--- config.mk ---
export PLATFORM = ihp-sg13g2
export DESIGN_NAME = pc_return_stack
export DESIGN_NICKNAME = d
export VERILOG_FILES = /design/src/rtl/pc_return_stack.sv
export SDC_FILE = /design/constraint.sdc
export NUM_CORES = 1
export LEC_CHECK = 0
export ABC_CLOCK_PERIOD_IN_PS = 2200
export BUFFER_PORTS_ARGS = -buffer_cell sg13g2_buf_2
export CAP_MARGIN = 20
export CORE_UTILIZATION = 62
export DETAILED_ROUTE_END_ITERATION = 7
export PLACE_DENSITY_LB_ADDON = 0.3
export SYNTH_ARGS = -nofsm -noshare
export SYNTH_HDL_FRONTEND = slang
export SYNTH_SLANG_ARGS = --single-unit
export TNS_END_PERCENT = 50
--- constraint.sdc ---
create_clock -name CLK -period 2.2 [get_ports CLK]
set_input_delay 0.22 -clock CLK [delete_from_list [all_inputs] [get_ports CLK]]
set_output_delay 0.22 -clock CLK [all_outputs]
set_load 0.05 [all_outputs]
--- src/rtl/pc_return_stack.sv ---
// ---------------------------------------------------------------------------
// pc_return_stack
//   16-bit program counter with an integrated hardware return-address stack.
//   OUT is the instruction fetch address; IN is the jump/call target.
//   One command per rising edge, priority RET > CALL > LOAD > INC > hold.
//
// Ports
//   CLK    system clock, all state updates on rising edge
//   RESET  asynchronous, active-high reset (OUT=0, LEVEL=0, flags clear)
//   IN     jump/call target address
//   LOAD   jump:   OUT <= IN
//   INC    advance: OUT <= OUT+1
//   CALL   push OUT+1, then OUT <= IN
//   RET    pop: OUT <= top of stack (acts as INC when empty)
//   OUT    current program counter (registered)
//   LEVEL  number of valid stack entries, 0..DEPTH
//   OVF    sticky: CALL attempted while full
//   UNF    sticky: RET attempted while empty
//
// Build option
//   RAS_CIRCULAR_EN  defined: a CALL while full overwrites the oldest entry
//                    (circular stack with a wrap pointer). Undefined: the
//                    push is dropped and the stack keeps its contents.
//                    OVF is set and the jump to IN happens in both builds.
// ---------------------------------------------------------------------------
module pc_return_stack #(
  parameter int WIDTH = 16,
  parameter int DEPTH = 4,
  parameter int DW    = 3
) (
  input  logic             CLK,
  input  logic             RESET,
  input  logic [WIDTH-1:0] IN,
  input  logic             LOAD,
  input  logic             INC,
  input  logic             CALL,
  input  logic             RET,
  output logic [WIDTH-1:0] OUT,
  output logic [DW-1:0]    LEVEL,
  output logic             OVF,
  output logic             UNF
);

  localparam int            PW   = $clog2(DEPTH);
  localparam logic [DW-1:0] FULL = DW'(DEPTH);

  logic [WIDTH-1:0] out_q, out_d;
  logic [WIDTH-1:0] out_inc;
  logic [DW-1:0]    level_q, level_d;
  logic             ovf_q, ovf_d;
  logic             unf_q, unf_d;
  logic [WIDTH-1:0] stack_q [DEPTH];

  logic             push;
  logic [PW-1:0]    wr_idx;
  logic [PW-1:0]    rd_idx;
  logic             full;
  logic             empty;

  // Wraps modulo 2^WIDTH by construction.
  assign out_inc = out_q + WIDTH'(1);
  assign full    = (level_q == FULL);
  assign empty   = (level_q == '0);

`ifdef RAS_CIRCULAR_EN
  // Wrap pointer marks the next free slot; the oldest entry is the one it
  // lands on once the stack is full, so overwriting there drops the oldest.
  logic [PW-1:0] wp_q, wp_d;
  assign wr_idx = wp_q;
  assign rd_idx = wp_q - PW'(1);
`else
  // Linear stack: LEVEL is the push slot, LEVEL-1 the top. A push never
  // happens at LEVEL==DEPTH, so the truncated index is always in range.
  assign wr_idx = level_q[PW-1:0];
  assign rd_idx = level_q[PW-1:0] - PW'(1);
`endif

  always_comb begin
    out_d   = out_q;
    level_d = level_q;
    ovf_d   = ovf_q;
    unf_d   = unf_q;
    push    = 1'b0;
`ifdef RAS_CIRCULAR_EN
    wp_d    = wp_q;
`endif
    if (RET) begin
      if (!empty) begin
        out_d   = stack_q[rd_idx];
        level_d = level_q - DW'(1);
`ifdef RAS_CIRCULAR_EN
        wp_d    = wp_q - PW'(1);
`endif
      end else begin
        // Return with nothing stacked: fall through to the next address.
        out_d = out_inc;
        unf_d = 1'b1;
      end
    end else if (CALL) begin
      out_d = IN;
      if (!full) begin
        push    = 1'b1;
        level_d = level_q + DW'(1);
`ifdef RAS_CIRCULAR_EN
        wp_d    = wp_q + PW'(1);
`endif
      end else begin
        ovf_d = 1'b1;
`ifdef RAS_CIRCULAR_EN
        push  = 1'b1;
        wp_d  = wp_q + PW'(1);
`endif
      end
    end else if (LOAD) begin
      out_d = IN;
    end else if (INC) begin
      out_d = out_inc;
    end
  end

  always_ff @(posedge CLK or posedge RESET) begin
    if (RESET) begin
      out_q   <= '0;
      level_q <= '0;
      ovf_q   <= 1'b0;
      unf_q   <= 1'b0;
    end else begin
      out_q   <= out_d;
      level_q <= level_d;
      ovf_q   <= ovf_d;
      unf_q   <= unf_d;
    end
  end

`ifdef RAS_CIRCULAR_EN
  always_ff @(posedge CLK or posedge RESET) begin
    if (RESET) wp_q <= '0;
    else       wp_q <= wp_d;
  end
`endif

  // Stack contents need no reset: entries above LEVEL are never read.
  always_ff @(posedge CLK) begin
    if (push) stack_q[wr_idx] <= out_inc;
  end

  assign OUT   = out_q;
  assign LEVEL = level_q;
  assign OVF   = ovf_q;
  assign UNF   = unf_q;

endmodule
# == Word level (Yosys, flattened, before mapping) ==
# Memories as Yosys holds them, arrays and structs flattened.
# Index checks and enable logic that the tools add are counted.
# word_totals
regBits,21
latch_bits,0
ram_bits,64
mem_bits_ro,0
input_bits,22
output_inout_bits,21
wordCells,33
mem_count,1
# op_classes
add_sub_neg,4
mul,0
div_mod_pow,0
order_cmp,0
eq_ne,3
shifts,0
mux,14
n_bitwise,1
reduce_logical,6
# memory_table
name,depth,word_bits,rd,rd_ports_with_merged_regs,write_ports,line,rtl
stack_q,4,16,1,0,1,52,logic [WIDTH-1:0] stack_q [DEPTH];
# ops
op,n
$mux W16,5
$add A16 B1 Y16 const B,1
$mux W3,4
$reduce_and A3 Y1,2
$mux W1,5
$ne A2 B2 Y1 const B,2
$reduce_bool A4 Y1,1
$add A3 B1 Y3 const B,1
$eq A3 B3 Y1 const B,1
$logic_not A3 Y1,1
$sub A3 B1 Y3 const B,1
$reduce_and A2 Y1,1
$reduce_bool A2 Y1,1
$sub A2 B1 Y2 const B,1
$not A1 Y1,1

# == Depth between registers and ports, before layout ==
# depth
depth_word,6
mapped_depth,8
mapped_depth_nobuf,6

# == Worst setup path after synthesis ==
# OpenSTA, ideal clock, no wires.
# synth_path
path_kind,register to register
startpoint,register out_q[0] (netlist: OUT[0])
endpoint,memory stack_q[2][14]
setup_ps,129
arrival_time_ps,1472
required_time_ps,2071
setup_slack_ps,599
stages_incl_launch_ff,9
n_path_buf,2
synth_period_minus_slack_ps,1601
cell_sequence,dfrbpq_1 buf_16 and4_1 buf_8 nand4_1 nor2_2 and4_1 xnor2_1 a21oi_1
# synth_between
elab_chain_cells,1
# synth_lines
item,line,rtl
from (decl),47,"logic [WIDTH-1:0] out_q, out_d;"
from (signal assigned),128,out_q <= out_d;
$add A16 B1 Y16,61,assign out_inc = out_q + WIDTH'(1);
to (decl),52,
# Every way passes these cells.

# == Worst setup path after layout ==
# layout_path
startpoint,register out_q[1] (netlist: OUT[1])
endpoint,memory stack_q[1][14]
# Same word-level chain as after synthesis.

==> metrics.csv <==
stage;metric;value;unit
floorplanning;tap_cells;0;
power_and_ir_drop;p_clk_share;15.0;%
synthesis;synthTopCellsByArea;dfrbpq_1 53%, o21ai_1 7.0%, mux4_1 6.7%, a21oi_1 5.3%, nor2_1 5.0%;
outcome;violations;fanout limit;
floorplanning;die_x;148.0;um
synthesis;netlist_top_cells_count;85 x dfrbpq_1, 61 x o21ai_1, 55 x nor2_1, 53 x nand2_1, 46 x a21oi_1;
timing;slew_violations;0;
placement;gp_congestion;0.4834;
synthesis;synth.largest_area_cell;dfrbpq_1;
power_and_ir_drop;powerDensity;699.4;nW/um2
clock_tree;cts_hold_buf;0;
job;maxCapViolations;0;
setup_path;path_class;flip-flop to flip-flop;
setup_path;r2r_end;stack_q[1][14];
clock_tree;cts.path.max_buffers;2;
detailed_routing;drc;0;
setup_path;slowest_stage;nand4_1;
power_and_ir_drop;p_int;0.004464;W
synthesis;synth_xor_area_share;2.936;%
clock_tree;cts_root_buf;buf_4;
setup_path;rr_worst_depth;6;
synthesis;synth_comb_area_leader;simple AND/OR/NAND/NOR gates;
detailed_routing;vias;3691;
clock_tree;clkLatencyLatePin;340;ps
grt;overflow;0;
synthesis;yosys.cell_types.count;32;
detailed_routing;drt_iter0_drc;288;
setup_path;critical_path_required;2410;ps
timing;drv_fanout;1;
grt;grt_pass1_vias;3734;
detailed_routing;routed_via_density;6.224;
detailed_routing;drtAntennaViolNets;0;
power_and_ir_drop;p_leak;252.6;nW
floorplanning;die_h;148.0;um
setup_path;cp-endpoint;stack_q[1][14];
detailed_routing;wl_per_cell;24.92;um
synthesis;avgSynthCellArea;17.54;um2
clock_tree;cts_tree;built;
outcome;status;complete, but fails checks;
timing;tightest_slew;370.6;ps
power_and_ir_drop;seqPwrFrac;53.0;%
setup_path;cp-startpoint;OUT[1];
synthesis;ys_warn_count;1;
synthesis;synth_top_area_share;52.64;%
timing;min_period;1619;ps
synthesis;synth.area.mux_share;8.119;%
finish;num-fill-cells;535;
clock_tree;cts_resized;0;
setup_path;path_common_cell;and4_1;
power_and_ir_drop;peakVddDrop;0.006005;V
finish;layout-drive-gt1-share;10.29;%
floorplanning;rows;29;
timing;period_share;73.59;%
detailed_routing;drt_wl_total;14780;um
placement;post-dp-hpwl;11510;um
finish;area_growth;16.12;%
finish;antennaDiodeCount;0;
setup_path;worstPathMaxFanout;7;
clock_tree;clk_pin_slew;40;ps
synthesis;synthSimpleGateAreaFrac;16.15;%
clock_tree;cts_setup_buffers;0;
synthesis;netlist_area;7911;um2
clock_tree;cts_buffers;17;
timing;fin_worst_skew;7.848;ps
power_and_ir_drop;combPwrFrac;32.0;%
detailed_routing;drtPass1Iterations;6;
setup_path;crit_arrival;1830;ps
placement;portBuffers;42;
worst_hold_path;hp-class;input port to flip-flop;
floorplanning;coreArea;12310;um2
power_and_ir_drop;power.switching;0.001961;W
clock_tree;cts_max_level;4;
setup_path;cp-end-kind;flip-flop;
grt;grt_pass1_wl;23370;um
setup_path;reg2reg_from;OUT[1];
synthesis;synthFlopType;dfrbpq_1;
floorplanning;boundaryPins;43;
timing;tns;0;ps
floorplanning;die_area;21890;um2
timing;rsz0062_at_grt;false;
grt;antenna_found_initial;0;
timing;maxClockFrequency;617.7;MHz
setup_path;slowest_delay;290;ps
timing;finalSetupViolations;0;
grt;track_usage;9.504;%
setup_path;crit_chain;and4_1 -> nand4_1 -> nor2_2 -> and4_1 -> xnor2_1 -> a21oi_1;
floorplanning;initial_core_util;64.25;%
synthesis;yosysMostFrequentCell;dfrbpq_1;
synthesis;netlist_instances;451;
setup_path;rrSetupSlack;580;ps
grt;grt_max_degree;17;
clock_tree;clock_sinks;85;
power_and_ir_drop;total_power;0.006425;W
setup_path;start_kind;flip-flop;
synthesis;synth-seq-cells;85;
synthesis;ys_seq_area_share;52.64;%
finish;nNetsFinal;606;
timing;relSlewSlack;85.22;%
power_and_ir_drop;switching_share;30.52;%
synthesis;synth_compound_area_share;15.04;%
timing;hold_viol_final;0;
-- kinds of logic (layout without fill, tap and decap cells) --
| family | Yosys count | count (layout) |
|---|---|---|
| AND/OR/NAND/NOR | 157 | 157 |
| buffers and inverters | 48 | 127 |
| other | 1 | 64 |
| AO/OA/AOI/OAI | 124 | 124 |
| flip-flops | 85 | 85 |
| multiplexers | 20 | 20 |
| XOR/XNOR | 16 | 16 |
-- cell type report --
cell class	instances	area (um2)	share of cell area (%)
clock buffers	17	391.9	4.266
clock inverters	11	59.88	0.6518
inverters	17	92.53	1.007
multi-input cells	317	3342	36.38
flip-flops and latches	85	4164	45.33
tie cells	64	464.5	5.056
repair buffers	82	671.3	7.308
-- layer usage --
layer | wire [um] | GRT usage (%) | share of wire (%)
Metal5 | 58 | 0.04914 | 0.39
Metal2 | 7158 | 22.66 | 48
Metal3 | 6851 | 15.76 | 46
Metal4 | 706 | 0.3369 | 4.8
-- worst min-delay path by stage --
stage	cells past startpoint	slack (ps)	endpoint	startpoint
floorplan	2	260	stack_q[3][11]	stack_q[3][11]
global placement	2	270	stack_q[3][11]	stack_q[3][11]
detailed placement	2	280	stack_q[0][6]	stack_q[0][6]
CTS	3	90	LEVEL[0]	CALL
global route	3	80	LEVEL[0]	CALL
finish	3	110	LEVEL[0]	CALL
-- stage by stage --
step	utilization (%)	instances	hold slack [ps]	setup WS, ps	area, um2
final	74.61	593	109.9	581.1	9186
after global routing	74.61	593	82.31	475.6	9186
after CTS	74.61	593	90.03	574.4	9186
after detailed placement	70.94	565	275.5	628.1	8735
after global placement	70.94	565	269.6	687.4	8735
after floorplan	-	514	260.4	599.2	8368
-- power by group through the flow --
stage / Combinational (W) / Clock [W] / Sequential (W)
floorplan: 0.00134 / 0 / 0.00357
CTS: 0.00205 / 0.000977 / 0.00340
finish: 0.00206 / 0.000963 / 0.00341
global placement: 0.00198 / 0 / 0.00339
detailed placement: 0.00203 / 0 / 0.00342
global route: 0.00224 / 0.00104 / 0.00346
-- registers in the layout (all words and copies together), names as in the netlist --
| signal | count |
|---|---|
| OUT | 16 |
| stack_q | 64 |
| OVF | 1 |
| UNF | 1 |
| LEVEL | 3 |
-- worst max-delay path, delay by kind of cell, from the launching register on --
family | cells | cell delay [ps]
AOI/OAI and AO/OA | 1 | 110
xor gates and xnor gates | 1 | 190
DFF | 1 | 250
and+or+nand+nor | 4 | 930
-- placed cells by master, fill, tap and decap left out, types with 4 or more instances in the layout --
| cell | n |
|---|---|
| a22oi_1 | 6 |
| buf_8 | 16 |
| buf_2 | 42 |
| nand3_1 | 8 |
| inv_1 | 28 |
| mux2_1 | 6 |
| mux4_1 | 14 |
| or2_1 | 4 |
| nand2b_1 | 14 |
| nor2_1 | 55 |
| o21ai_1 | 61 |
| a21oi_1 | 46 |
| xor2_1 | 5 |
| nor2b_1 | 6 |
| buf_1 | 40 |
| dfrbpq_1 | 85 |
| a221oi_1 | 8 |
| xnor2_1 | 11 |
| tiehi | 64 |
| nand2_1 | 53 |
(Power assumes the default switching activity.)
